==> src/rtl/slon5_scan_decoder.sv <==
// Loopback monitor for the slon5 multiplexed display path. Seg/sel buses are
// synchronized and then filtered for stability. Each accepted scan step is
// decoded from 7-segment back to a hex nibble, and the digits are assembled
// into a full frame.
//
// Ports:
//   clk, rst_n   system clock, asynchronous active-low reset
//   seg_in       segment bus (bit 7 = dp, bits 6..0 = g..a), async to clk
//   sel_in       one-hot digit select, async to clk
//   frame_data   decoded nibbles, digit i at [4i+3:4i]
//   frame_dp     decimal point per digit
//   frame_err    per digit, pattern not in decode table
//   frame_vld    one-cycle pulse when frame_* update
//   stale        no valid accept for TIMEOUT cycles
module slon5_scan_decoder #(
    parameter int unsigned NDIG          = 4,
    parameter int unsigned SEG_W         = 8,
    parameter bit          SEG_ACT_HIGH  = 1'b1,
    parameter bit          SEL_ACT_HIGH  = 1'b1,
    parameter int unsigned STABLE_CYCLES = 4,
    parameter int unsigned TIMEOUT       = 1024
) (
    input  logic                clk,
    input  logic                rst_n,
    input  logic [SEG_W-1:0]    seg_in,
    input  logic [NDIG-1:0]     sel_in,
    output logic [4*NDIG-1:0]   frame_data,
    output logic [NDIG-1:0]     frame_dp,
    output logic [NDIG-1:0]     frame_err,
    output logic                frame_vld,
    output logic                stale
);

    localparam int unsigned SC_W = $clog2(STABLE_CYCLES + 1);
    localparam int unsigned WD_W = $clog2(TIMEOUT + 1);

    logic [SEG_W-1:0]  seg_s1_q, seg_s2_q, held_seg_q, held_seg_d;
    logic [NDIG-1:0]   sel_s1_q, sel_s2_q, held_sel_q, held_sel_d;
    logic [SC_W-1:0]   stable_cnt_q, stable_cnt_d;
    logic [WD_W-1:0]   wdog_q, wdog_d;
    logic [4*NDIG-1:0] nib_q, nib_d, frame_data_d;
    logic [NDIG-1:0]   dp_q, dp_d, err_q, err_d, seen_q, seen_d;
    logic [NDIG-1:0]   frame_dp_d, frame_err_d;
    logic              frame_vld_d, stale_d;

    logic [SEG_W-1:0]  seg_c;
    logic [NDIG-1:0]   sel_c;
    logic              pair_eq_c, accept_c, valid_acc_c, dec_err_c;
    logic [3:0]        dec_nib_c;

    // Polarity normalization after the synchronizers
    assign seg_c = SEG_ACT_HIGH ? seg_s2_q : ~seg_s2_q;
    assign sel_c = SEL_ACT_HIGH ? sel_s2_q : ~sel_s2_q;

    // Accept fires once per stable pair: the counter saturates past the match value
    assign pair_eq_c   = (seg_c == held_seg_q) && (sel_c == held_sel_q);
    assign accept_c    = pair_eq_c && (stable_cnt_q == SC_W'(STABLE_CYCLES - 1));
    assign valid_acc_c = accept_c && $onehot(sel_c);

    // 7-segment to hex; unknown patterns decode to 0 with error
    always_comb begin
        dec_nib_c = 4'h0;
        dec_err_c = 1'b0;
        case (seg_c[6:0])
            7'h3F: dec_nib_c = 4'h0;
            7'h06: dec_nib_c = 4'h1;
            7'h5B: dec_nib_c = 4'h2;
            7'h4F: dec_nib_c = 4'h3;
            7'h66: dec_nib_c = 4'h4;
            7'h6D: dec_nib_c = 4'h5;
            7'h7D: dec_nib_c = 4'h6;
            7'h07: dec_nib_c = 4'h7;
            7'h7F: dec_nib_c = 4'h8;
            7'h6F: dec_nib_c = 4'h9;
            7'h77: dec_nib_c = 4'hA;
            7'h7C: dec_nib_c = 4'hB;
            7'h39: dec_nib_c = 4'hC;
            7'h5E: dec_nib_c = 4'hD;
            7'h79: dec_nib_c = 4'hE;
            7'h71: dec_nib_c = 4'hF;
            default: dec_err_c = 1'b1;
        endcase
    end

    // Next-state: filter, digit write, frame completion, watchdog
    always_comb begin
        held_seg_d   = held_seg_q;
        held_sel_d   = held_sel_q;
        stable_cnt_d = stable_cnt_q;
        nib_d        = nib_q;
        dp_d         = dp_q;
        err_d        = err_q;
        seen_d       = seen_q;
        wdog_d       = wdog_q;
        stale_d      = stale;
        frame_data_d = frame_data;
        frame_dp_d   = frame_dp;
        frame_err_d  = frame_err;
        frame_vld_d  = 1'b0;

        if (!pair_eq_c) begin
            held_seg_d   = seg_c;
            held_sel_d   = sel_c;
            stable_cnt_d = '0;
        end else if (stable_cnt_q != SC_W'(STABLE_CYCLES)) begin
            stable_cnt_d = stable_cnt_q + SC_W'(1);
        end

        if (valid_acc_c) begin
            wdog_d  = '0;
            stale_d = 1'b0;
        end else if (wdog_q != WD_W'(TIMEOUT)) begin
            wdog_d = wdog_q + WD_W'(1);
            if (wdog_q == WD_W'(TIMEOUT - 1)) begin
                stale_d = 1'b1;
                seen_d  = '0;
            end
        end

        if (valid_acc_c) begin
            for (int i = 0; i < int'(NDIG); i++) begin
                if (sel_c[i]) begin
                    nib_d[4*i +: 4] = dec_nib_c;
                    dp_d[i]         = seg_c[7];
                    err_d[i]        = dec_err_c;
                end
            end
            // Frame publishes including the digit written on this same edge
            if ((seen_q | sel_c) == {NDIG{1'b1}}) begin
                frame_data_d = nib_d;
                frame_dp_d   = dp_d;
                frame_err_d  = err_d;
                frame_vld_d  = 1'b1;
                seen_d       = '0;
            end else begin
                seen_d = seen_q | sel_c;
            end
        end
    end

    always_ff @(posedge clk or negedge rst_n) begin
        if (!rst_n) begin
            seg_s1_q     <= '0;
            seg_s2_q     <= '0;
            sel_s1_q     <= '0;
            sel_s2_q     <= '0;
            held_seg_q   <= '0;
            held_sel_q   <= '0;
            stable_cnt_q <= '0;
            nib_q        <= '0;
            dp_q         <= '0;
            err_q        <= '0;
            seen_q       <= '0;
            wdog_q       <= '0;
            stale        <= 1'b0;
            frame_data   <= '0;
            frame_dp     <= '0;
            frame_err    <= '0;
            frame_vld    <= 1'b0;
        end else begin
            seg_s1_q     <= seg_in;
            seg_s2_q     <= seg_s1_q;
            sel_s1_q     <= sel_in;
            sel_s2_q     <= sel_s1_q;
            held_seg_q   <= held_seg_d;
            held_sel_q   <= held_sel_d;
            stable_cnt_q <= stable_cnt_d;
            nib_q        <= nib_d;
            dp_q         <= dp_d;
            err_q        <= err_d;
            seen_q       <= seen_d;
            wdog_q       <= wdog_d;
            stale        <= stale_d;
            frame_data   <= frame_data_d;
            frame_dp     <= frame_dp_d;
            frame_err    <= frame_err_d;
            frame_vld    <= frame_vld_d;
        end
    end

endmodule
==> config.mk <==
export PLATFORM = ihp-sg13g2
export DESIGN_NAME = slon5_scan_decoder
export DESIGN_NICKNAME = d
export VERILOG_FILES = /design/src/rtl/slon5_scan_decoder.sv
export SDC_FILE = /design/constraint.sdc
export NUM_CORES = 1
export LEC_CHECK = 0
export BUFFER_PORTS_ARGS = -buffer_cell sg13g2_buf_2
export CAP_MARGIN = 20
export CORE_MARGIN = 20
export CORE_UTILIZATION = 53
export CTS_CLUSTER_SIZE = 7
export DETAILED_ROUTE_END_ITERATION = 8
export GPL_ROUTABILITY_DRIVEN = 0
export PLACE_DENSITY = 0.78
export SLEW_MARGIN = 0
export SYNTH_ARGS = -nofsm -noshare
export SYNTH_HDL_FRONTEND = slang
export SYNTH_SLANG_ARGS = --single-unit
==> constraint.sdc <==
create_clock -name clk -period 1.3 [get_ports clk]
set_input_delay 0.065 -clock clk [delete_from_list [all_inputs] [get_ports clk]]
set_output_delay 0.065 -clock clk [all_outputs]
set_load 0.05 [all_outputs]
# [Yosys cells after proc, flatten, opt, wreduce, memory -nomap -nowiden]
# Index checks and enable logic that the tools add are counted.
[totals] elab_cells=83 out_inout_bits=26 inputBits=14 regBits=104
[op_classes] add_sub_neg=5 mux=27 n_bitwise=1 n_reduce_logical=8 n_eq_ne=25
[op_table] operator="$eq 7x7->1 const B" count=12
[op_table] operator="$pmux 4 s15" count=1
[op_table] operator="$mux 4" count=8
[op_table] operator="$mux 11" count=2
[op_table] operator="$reduce_or 16->1" count=1
[op_table] operator="$eq 7x3->1 const B" count=2
[op_table] operator="$eq 7x6->1 const B" count=2
[op_table] operator="$mux 1" count=14
[op_table] operator="$add 11x1->11 const B" count=1
[op_table] operator="$eq 11x10->1 const B" count=1
[op_table] operator="$ne 11x11->1 const B" count=1
[op_table] operator="$eq 8x8->1" count=1
[op_table] operator="$mux 3" count=2
[op_table] operator="$add 1x1->2" count=2
[op_table] operator="$eq 4x4->1" count=1
[op_table] operator="$eq 4x4->1 const B" count=1
[op_table] operator="$or 4x4->4" count=1
[op_table] operator="$reduce_and 2->1" count=2
[op_table] operator="$reduce_bool 2->1" count=2
[op_table] operator="$add 2x2->3" count=1
[op_table] operator="$add 3x1->3 const B" count=1
[op_table] operator="$eq 3x1->1 const B" count=1
[op_table] operator="$eq 3x2->1 const B" count=1
[op_table] operator="$logic_and 1x1->1" count=3
[op_table] operator="other kinds (2)" count=2

# [Logic depth before layout (Yosys ltp)]
# Gate-level depths: netlist of the first run.
[logic_depth] depth_word=6 depth_mapped=9 depth_no_buf=6

# [Worst setup path before layout of the first run]
# OpenSTA, ideal clock, no wires.
[synth_path] kind="register to register" startpoint="register sel_s2_q[3] (netlist: sel_c[3])" endpoint="register frame_data[10]" t_required_ns=1.179 setup_slack_ns=0.001 path_buffers=3 synth_period_minus_slack_ns=1.299 setup_time_ns=0.121 t_arrival_ns=1.178 stages_incl_launch_ff=10 path_cell_list="dfrbpq_1 > buf_8 > xor2_1 > nand3_1 > a21oi_2 > and2_1 > buf_2 > nand2_2 > buf_8 > mux2_1"
[synth_via] elab_chain_cells=5 word_cells_on_any_way=10 classes_between="add/sub (2); eq/ne (3); bitwise (1); reduce/logical (4)"
[synth_rtl] item="from (decl)" line_no="38" source="logic [NDIG-1:0] sel_s1_q, sel_s2_q, held_sel_q, held_sel_d;"
[synth_rtl] item="from (signal assigned)" line_no="164" source="sel_s2_q <= sel_s1_q;"
[synth_rtl] item="$add 1x1->2 (implied by the code) / $eq 4x4->1 (equally long branches)" line_no="58, 56"
[synth_rtl] item="$add 2x2->3 (implied by the code) / $logic_and 1x1->1 (equally long branches)" line_no="58, 56"
[synth_rtl] item="$eq 3x1->1 / $logic_and 1x1->1 (equally long branches)" line_no="58, 57"
[synth_rtl] item="$logic_and 1x1->1" line_no="58" source="assign valid_acc_c = accept_c && $onehot(sel_c);"
[synth_rtl] item="$reduce_and 2->1 (no line) (*)"
[synth_rtl] item="to (signal assigned)" line_no="174" source="frame_data <= frame_data_d;"
[synth_rtl] item="to (decl)" line_no="27" source="output logic [4*NDIG-1:0] frame_data,"
# Every way passes the cells marked *; elsewhere a longest branch is shown, timed or not.
# A chain may end at the register's enable or synchronous reset.

# [Worst setup path in the final report of the first run]
[layout_path] startpoint="register seg_s2_q[3] (netlist: seg_c[3])" endpoint="register nib_q[1]"
[layout_via] elab_chain_cells=4 word_cells_on_any_way=21 classes_between="eq/ne (16); mux (2); reduce/logical (3)"
[layout_rtl] item="from (decl)" line_no="37" source="logic [SEG_W-1:0] seg_s1_q, seg_s2_q, held_seg_q, held_seg_d;"
[layout_rtl] item="from (signal assigned)" line_no="162" source="seg_s2_q <= seg_s1_q;"
[layout_rtl] item="branches (longest 4 deep; another with $pmux 4 s15)"
[layout_rtl] item="to (signal assigned)" line_no="168" source="nib_q <= nib_d;"
[layout_rtl] item="to (decl)" line_no="41" source="logic [4*NDIG-1:0] nib_q, nib_d, frame_data_d;"
# Parallel ways; which one is timed is not known.

==> results.cfg, run 1 <==
[status]
status = complete, but fails checks
violations = max-fanout violations, negative setup slack

[critical_path]
crit_fanout = 7
startpoint_type = register
cp.required_ns = 1.51
end_kind = register
criticalPathCategory = reg2reg
crit_arrival_ns = 1.52

[routing]
wl_per_cell_um = 24.5
post_drt_via_cell_ratio = 6.08
drtIter0Drc = 200
via_count = 3486
first_pass_iters = 4
drc = 0
ant_nets = 0
wirelength_um = 14000

[synth]
synth_ff_type = dfrbpq_1
ys_warn_count = 1
syn_area_um2 = 8390
syn_area_per_cell_um2 = 19.3
synthDistinctLibCells = 32
synth_nets = 449
synthCells = 435
ys_ff_latch = 104
ys_seq_area_share_pct = 60.7

[cts]
cts_tree = done
clk_transition_reported_paths_ns = 0.04
htreeDepth = 4
cts_buffer_depth = 2
cts-root-buf = buf_4
cts_buffers = 17
clkSinkCount = 104
insertion_delay_ns = 0.34

[finish]
multiInputGateArea_um2 = 2890
area_growth_pct = 19.9
mostFrequentLayoutCells = 95 x dfrbpq_1, 67 x buf_1, 54 x buf_2
layout-drive-gt1-share_pct = 21.6
fin_nets = 581
n_antenna_cell = 0
n_fill_cell = 701
final-seq-area_um2 = 5110
final_common_cell = dfrbpq_1
fin_area_um2 = 10100

[sta]
timing.fmax_ghz = 0.762
finalSetupTns_ns = -0.0233
worst_pin_slew_ns = 0.219
finalSetupViolCount = 2
rsz0062_at_grt = true
timing_hold_violations_final = 0
worst_slack_ns = -0.0117
period_minus_slack_ns = 1.31
finalClockSkew_ns = 0.00324
post-route-period-util_pct = 101
drv_slew = 0
drv_fanout = 1
max_slew_margin_pct = 91.3

[die]
io_pins = 40
core-area_um2 = 15200
fp.dieH_um = 166
rows = 32
die_area_um2 = 27500
tap_cells = 0
die_x_um = 166
initial_utilization_pct = 55.4

[power_and_ir_drop]
power-per-cell-area_nw_per_um2 = 629
p_total_w = 0.00633
ir_worst_vdd_mv = 14.0
leakagePower_nw = 390

[grt]
antenna_found_initial = 0
grt_pass1_vias = 3578
grt_pass1_wl_um = 22300
grt_overflow = 0
grt_start_max_net_pins = 17
track_usage_pct = 6.94

[placed_design]
placed_area_um2 = 9130
port_buffers = 39
dpl.hpwl_um = 10300

[run]
maxCapViolations = 0

[hold_path]
min_path_type = in2reg
-- cell usage after synthesis, types with 2 or more instances --
| library cell | n | share of area [%] |
|---|---|---|
| nand2b_1 | 2 | 0.22 |
| and2_1 | 15 | 1.6 |
| or4_1 | 2 | 0.35 |
| a21oi_1 | 36 | 3.9 |
| and3_1 | 3 | 0.45 |
| nand4_1 | 9 | 1.2 |
| inv_1 | 13 | 0.84 |
| o21ai_1 | 35 | 3.8 |
| xnor2_1 | 16 | 2.8 |
| a22oi_1 | 5 | 0.65 |
| nor2b_1 | 14 | 1.5 |
| buf_2 | 6 | 0.65 |
| buf_8 | 6 | 1.7 |
| nand3_1 | 18 | 1.9 |
| nand2_1 | 41 | 3.5 |
| nor4_1 | 4 | 0.52 |
| buf_1 | 29 | 2.5 |
| mux2_1 | 23 | 5.0 |
| dfrbpq_1 | 104 | 61 |
| xor2_1 | 7 | 1.2 |
| and4_1 | 3 | 0.52 |
| nor3_1 | 2 | 0.22 |
| nor2_1 | 33 | 2.9 |
-- worst paths after layout --
check / cells past startpoint / slack, ns / endpoint / start
setup / recovery: 8 / -0.01 / nib_q[1]$_DFFE_PN0P_ / seg_c[3]$_DFF_PN0_
hold / removal: 2 / 0.19 / seg_s1_q[1]$_DFF_PN0_ / seg_in[1]
setup reg to reg: 8 / -0.01 / nib_q[1]$_DFFE_PN0P_ / seg_c[3]$_DFF_PN0_
hold reg to reg: 0 / 0.19 / seg_c[1]$_DFF_PN0_ / seg_s1_q[1]$_DFF_PN0_
max in group asynchronous: 4 / 0.48 / frame_err[1]$_DFFE_PN0P_ / rst_n
min in group asynchronous: 2 / 0.33 / sel_s1_q[2]$_DFF_PN0_ / rst_n
-- logic make-up after synthesis --
| kind of cell | Yosys count | synth area share, % |
|---|---|---|
| AO/OA/AOI/OAI | 78 | 8.67 |
| XOR/XNOR | 23 | 3.98 |
| buffers and inverters | 55 | 5.86 |
| flip-flops | 104 | 60.7 |
| multiplexers | 23 | 4.97 |
| AND/OR/NAND/NOR | 152 | 15.8 |
-- worst max-delay path, stage by stage, from the launching register on --
cell and delay (ns):
dfrbpq_2 0.22, xnor2_1 0.10, nand4_1 0.18, nor3_2 0.15, buf_2 0.15, nand3_1 0.12
buf_2 0.14, nand2_1 0.06, o21ai_1 0.06
-- state kept, by name, summed over array words and instances (netlist names) --
register      cells
dp_q              4
frame_dp          4
sel_s1_q          4
held_seg_q        8
frame_err         4
nib_q            16
stable_cnt_q      3
seg_c             8
held_sel_q        4
stale             1
err_q             4
seg_s1_q          8
sel_c             4
frame_data       16
seen_q            4
frame_vld         1
wdog_q           11
-- per-stage QoR --
stage / hold slack [ns] / utilization, % / worst slack (ns) / cells
5_1_grt: 0.142 / 66.4 / -0.108 / 573
6_report: 0.187 / 66.4 / -0.0117 / 573
3_5_place_dp: 0.156 / 60.3 / -0.0828 / 525
4_1_cts: 0.164 / 65.0 / 0.000286 / 566
3_3_place_gp: 0.156 / 60.3 / -0.0388 / 525
2_1_floorplan: 0.0972 / - / 0.000961 / 435
-- final cells by class --
cell class | instances | area share [%]
Multi-Input combinational cell | 276 | 28.7
Sequential cell | 104 | 50.8
Inverter | 13 | 0.703
Timing Repair Buffer | 155 | 15.5
Clock inverter | 8 | 0.433
Clock buffer | 17 | 3.89
-- routing by layer --
metal   track usage [%]  wire [um]  up-vias
Metal2             17.7       7560     1580
Metal4           0.0974        611        0
Metal3             10.8       5860       95
Metal5                0          0        -
Metal1                -          -     1811
-- repair_timing --
item	CTS	global route
resized for setup	14	33
hold buffers	13	0
setup buffers	3	7
endpoints found under the setup margin	60	60
pin swaps	9	16
hold endpoints to repair	13	0
-- power by group --
group          internal [W]  total, W  switching (W)
clock network      0.000947   0.00169       0.000746
registers           0.00433   0.00435      0.0000210
logic              0.000130  0.000286       0.000156
(Power assumes the default switching activity.)
==> inputs of run 2 (changes only) <==
--- a/config.mk
+++ b/config.mk
@@ -8,11 +8,11 @@
 export BUFFER_PORTS_ARGS = -buffer_cell sg13g2_buf_2
 export CAP_MARGIN = 20
 export CORE_MARGIN = 20
-export CORE_UTILIZATION = 53
+export CORE_UTILIZATION = 60
 export CTS_CLUSTER_SIZE = 7
 export DETAILED_ROUTE_END_ITERATION = 8
 export GPL_ROUTABILITY_DRIVEN = 0
-export PLACE_DENSITY = 0.78
+export PLACE_DENSITY = 0.83
 export SLEW_MARGIN = 0
 export SYNTH_ARGS = -nofsm -noshare
 export SYNTH_HDL_FRONTEND = slang
==> constraint.sdc (replaced) <==
create_clock -name clk -period 1.6 [get_ports clk]
set_input_delay 0.08 -clock clk [delete_from_list [all_inputs] [get_ports clk]]
set_output_delay 0.08 -clock clk [all_outputs]
set_load 0.05 [all_outputs]
==> run 2 against run 1 <==
Effect of this change: the run ends with max-fanout violations unresolved; global-route usage increased by 0.66 points; clock power decreased by 19%; sequential share of layout area increased by 3.0 points; design area decreased by 5.8%; via count decreased by 3.6%; register-to-register slack improved by 0.08 ns; clock-buffer cell count unchanged; largest cell class unchanged.
==> results.cfg, run 2 (synthesis results as in run 1) <==
[die]
initial_utilization_pct = 62.7
rows = 30
tap_cells = 0
die_area_um2 = 25000
fp.dieH_um = 158
io_pins = 40
die_x_um = 158
core-area_um2 = 13400

[cts]
cts-root-buf = buf_4
clkSinkCount = 104
cts_tree = done
cts_buffer_depth = 2
clk_transition_reported_paths_ns = 0.04
htreeDepth = 4
postCtsSetupBuffers = 0
cts_buffers = 17
insertion_delay_ns = 0.34

[critical_path]
timing.rr.start = seg_c[5]$_DFF_PN0_
crit_fanout = 8
end_kind = register
r2r_end = err_q[2]$_DFFE_PN0P_
crit_arrival_ns = 1.75
r2r_setup_slack_ns = 0.07
r2r_cells = 8
criticalPathCategory = reg2reg
startpoint_type = register
cp.required_ns = 1.81

[grt]
use_metal4_pct = 0.407
busiest_layer = Metal2
grt_pass1_vias = 3543
grt.metal3_usage_pct = 12.2
grt_pass1_wl_um = 21700
grt_start_max_net_pins = 17
grt_overflow = 0
use_metal2_pct = 18.6
track_usage_pct = 7.60
antenna_found_initial = 0

[finish]
utilization_pct = 70.8
final_common_cell = dfrbpq_1
reg_top3 = frame_data x16, nib_q x16, wdog_q x11
stdcell_count = 535
n_fill_cell = 581
n_antenna_cell = 0
fin_nets = 543
mostFrequentLayoutCells = 104 x dfrbpq_1, 56 x buf_1, 45 x buf_2
layout-drive-gt1-share_pct = 13.1
area_growth_pct = 13.0

[sta]
timing_hold_violations_final = 0
drv_slew = 0
worst_pin_slew_ns = 0.349
max_slew_margin_pct = 86.1
finalSetupViolCount = 0
drv_fanout = 1
worst_slack_ns = 0.0660
timing.fmax_ghz = 0.652
period_minus_slack_ns = 1.53
finalClockSkew_ns = 0.00814
post-route-period-util_pct = 95.9
hold_ws_ns = 0.188
rsz0062_at_grt = false
finalSetupTns_ns = 0

[routing]
drtIter0Drc = 186
first_pass_iters = 4
via_count = 3361
wl_per_cell_um = 25.0
ant_nets = 0
drc = 0
post_drt_via_cell_ratio = 6.28
wirelength_um = 13400

[hold_path]
min_path_type = reg2reg
hold_path_depth = 0
min_delay_worst_endpoint = sel_c[1]$_DFF_PN0_
holdCritStartpoint = sel_s1_q[1]$_DFF_PN0_

[run]
maxCapViolations = 0

[power_and_ir_drop]
power-per-cell-area_nw_per_um2 = 538
leakagePower_nw = 309
ir_worst_vdd_mv = 6.21

[placed_design]
dp_cells = 497
dpl.hpwl_um = 10100
port_buffers = 39
pre_cts_ws_ns = 0.110

[status]
status = complete, but fails checks
violations = max-fanout violations
run 2: cell type report:
cell class / instances / area, um2 / share of cell area (%)
inverters: 13 / 70.8 / 0.746
flip-flops and latches: 104 / 5090 / 53.7
repair buffers: 117 / 1070 / 11.3
clock buffers: 17 / 392 / 4.13
multi-input cells: 276 / 2810 / 29.6
clock inverters: 8 / 43.5 / 0.459
run 2: repair_timing:
action	4_1_cts	5_1_grt
endpoints found under the setup margin	0	9
resized for setup	0	3
hold buffers	13	0
endpoints found under the hold margin	13	0
run 2: per-layer routing:
metal	wire (um)	part of all wire (%)	up-vias
Metal5	7	0.052	-
Metal2	6860	51	1528
Metal1	-	-	1736
Metal3	5880	44	95
Metal4	607	4.5	2
run 2: power by group:
group | switching (W) | total, W | internal, W
combinational | 0.000116 | 0.000198 | 0.0000818
clock | 0.000596 | 0.00137 | 0.000769
sequential | 0.0000183 | 0.00353 | 0.00351
total | 0.000731 | 0.00510 | 0.00437
run 2: worst max path at each step:
stage / startpoint / to / slack (ns)
2_1_floorplan: sel_c[3]$_DFF_PN0_ / frame_data[10]$_DFFE_PN0P_ / 0.30
3_3_place_gp: seg_c[4]$_DFF_PN0_ / frame_data[6]$_DFFE_PN0P_ / 0.11
3_5_place_dp: seg_c[2]$_DFF_PN0_ / err_q[2]$_DFFE_PN0P_ / 0.11
4_1_cts: seg_c[2]$_DFF_PN0_ / err_q[2]$_DFFE_PN0P_ / 0.08
5_1_grt: seg_c[4]$_DFF_PN0_ / nib_q[11]$_DFFE_PN0P_ / 0.009
6_report: seg_c[5]$_DFF_PN0_ / err_q[2]$_DFFE_PN0P_ / 0.07
run 2: critical path, cell delays in order (launching register included):
cell and delay, ns:
dfrbpq_1 0.19, buf_1 0.18, nor2b_1 0.21, nand4_1 0.19
mux2_1 0.16, and3_2 0.16, buf_1 0.13, nand2_1 0.10
o21ai_1 0.08
run 2: per-stage QoR:
stage               area [um2]  power [W]
floorplan                 8390    0.00367
global placement          8830    0.00374
detailed placement        8830    0.00374
CTS                       9470    0.00512
global route              9480    0.00523
finish                    9480    0.00510
==> inputs of run 3 (changes only) <==
--- a/config.mk
+++ b/config.mk
@@ -12,6 +12,7 @@
 export CTS_CLUSTER_SIZE = 7
 export DETAILED_ROUTE_END_ITERATION = 8
 export GPL_ROUTABILITY_DRIVEN = 0
+export MAX_ROUTING_LAYER = Metal4
 export PLACE_DENSITY = 0.83
 export SLEW_MARGIN = 0
 export SYNTH_ARGS = -nofsm -noshare
==> run 3 against run 2 <==
Effect of this change: the run still ends with max-fanout violations unresolved; utilization is the same; sequential share of layout area is the same; non-clock buffer count is the same; first-iteration DRC count grew 7.5%; clock skew is essentially flat; clock-buffer cell count is the same; critical path depth is the same; power is essentially flat; wire length shrank 0.35%; clock power is essentially flat; sequential cell count is the same; sequential power is essentially flat; critical endpoint unchanged; largest cell class unchanged; largest power group unchanged.
==> results.cfg, run 3 (synthesis results as in run 1) <==
[die]
die_x_um = 158
die_area_um2 = 25000
io_pins = 40
initial_utilization_pct = 62.7
rows = 30
fp.dieH_um = 158
tap_cells = 0
core-area_um2 = 13400

[critical_path]
crit_fanout = 8
criticalPathCategory = reg2reg
crit_top_cell = buf_1
critical_path.slowest_cell = nor2b_1
crit_arrival_ns = 1.74
cp.required_ns = 1.81
r2r_setup_slack_ns = 0.07
cp_top_family = simple AND/OR/NAND/NOR gates
end_kind = register
slowest_delay_ns = 0.20
startpoint_type = register
crit_chain = buf_1, nor2b_1, nand4_1, mux2_1, and3_2, buf_1, nand2_1, o21ai_1
critPathBufInv = 2

[power_and_ir_drop]
swShare_pct = 14.4
power-per-cell-area_nw_per_um2 = 538
netSwitchingPower_w = 0.000734
ir_worst_vdd_mv = 6.20
p_int_w = 0.00437
leakagePower_nw = 309
power.share.sequential_pct = 69.3
clkPwrFrac_pct = 26.9
p_comb_share_pct = 3.9

[grt]
antenna_found_initial = 0
grt_pass1_vias = 3549
grt_start_max_net_pins = 17
grt_pass1_wl_um = 21700
track_usage_pct = 10.5
grt_overflow = 0

[sta]
drv_slew = 0
period_minus_slack_ns = 1.53
worst_pin_slew_ns = 0.344
max_slew_margin_pct = 86.3
post-route-period-util_pct = 95.3
finalSetupTns_ns = 0
timing_hold_violations_final = 0
finalClockSkew_ns = 0.00801
timing.fmax_ghz = 0.656
rsz0062_at_grt = false
drv_fanout = 1
finalSetupViolCount = 0

[finish]
utilization_pct = 70.8
area_growth_pct = 13.0
final-seq-area_um2 = 5090
final_common_cell = dfrbpq_1
fin_nets = 543
layout-drive-gt1-share_pct = 13.1
mostFrequentLayoutCells = 104 x dfrbpq_1, 56 x buf_1, 45 x buf_2
multiInputGateArea_um2 = 2810
n_antenna_cell = 0
reg_top3 = frame_data x16, nib_q x16, wdog_q x11
n_fill_cell = 581

[cts]
cts_buffers = 17
htreeDepth = 4
cts-root-buf = buf_4
cts_tree = done
clk_transition_reported_paths_ns = 0.04
clkSinkCount = 104
cts_buffer_depth = 2
insertion_delay_ns = 0.34

[routing]
ant_nets = 0
post_drt_via_cell_ratio = 6.33
wl_per_cell_um = 24.9
metal4_length_um = 648
wirelength_um = 13300
wl_metal3_um = 5910
drtIter0Drc = 200
via_count = 3385
metal2_length_um = 6750
first_pass_iters = 4
drc = 0

[run]
maxCapViolations = 0

[placed_design]
port_buffers = 39
dpl.hpwl_um = 10100

[hold_path]
min_path_type = reg2reg

[status]
violations = max-fanout violations
status = complete, but fails checks
==> run 3: cell counts in the layout (fill, tap and decap cells not counted) <==
No cell type changed its count.
==> run 3: layout make-up <==
type / instances / share of cell area, %
multi-input combinational: 276 / 29.6
clock buffer: 17 / 4.13
sequential: 104 / 53.7
clock inverter: 8 / 0.459
inverter: 13 / 0.746
timing repair buffer: 117 / 11.3
==> run 3: stage by stage <==
step           cell area [um2]  cells  hold WS (ns)  setup WS [ns]  total power, W
2_1_floorplan             8390    435         0.112          0.301         0.00367
3_3_place_gp              8830    497         0.171          0.115         0.00374
3_5_place_dp              8830    497         0.171          0.110         0.00374
4_1_cts                   9470    535         0.190         0.0838         0.00512
5_1_grt                   9480    535         0.168         0.0102         0.00523
6_report                  9480    535         0.188         0.0745         0.00510
==> run 3: final timing paths <==
path | to | cells after the start | from
worst max-delay path | err_q[2]$_DFFE_PN0P_ | 8 | seg_c[5]$_DFF_PN0_
worst min-delay path | sel_c[1]$_DFF_PN0_ | 0 | sel_s1_q[1]$_DFF_PN0_
worst max register to register | err_q[2]$_DFFE_PN0P_ | 8 | seg_c[5]$_DFF_PN0_
worst min register to register | sel_c[1]$_DFF_PN0_ | 0 | sel_s1_q[1]$_DFF_PN0_
max in group asynchronous | seg_s1_q[4]$_DFF_PN0_ | 5 | rst_n
min in group asynchronous | nib_q[9]$_DFFE_PN0P_ | 2 | rst_n
==> run 3: power by group through the flow <==
| stage | clock, W | combinational [W] | sequential, W |
|---|---|---|---|
| finish | 0.00137 | 0.000198 | 0.00353 |
| global route | 0.00148 | 0.000218 | 0.00353 |
| CTS | 0.00139 | 0.000196 | 0.00353 |
| detailed placement | 0 | 0.000176 | 0.00357 |
| global placement | 0 | 0.000170 | 0.00357 |
| floorplan | 0 | 0.000113 | 0.00356 |
==> run 3: repair_timing <==
| action | 4_1_cts | 5_1_grt |
|---|---|---|
| endpoints found under the setup margin | 0 | 8 |
| resized for setup | 0 | 3 |
| hold buffers | 13 | 0 |
| setup buffers | 0 | 0 |
| hold endpoints to repair | 13 | 0 |
==> run 3: routing by layer <==
layer	vias up	share of wire (%)	GRT usage (%)
Metal4	0	4.9	0.389
Metal5	-	0	-
Metal2	1535	51	18.5
Metal3	112	44	12.2
Metal1	1738	-	-
==> run 3: worst register-to-register path: stages (launching register included) <==
cell and delay (ns):
dfrbpq_1 0.19, buf_1 0.17, nor2b_1 0.20, nand4_1 0.19, mux2_1 0.16, and3_2 0.16, buf_1 0.14, nand2_1 0.10
o21ai_1 0.08
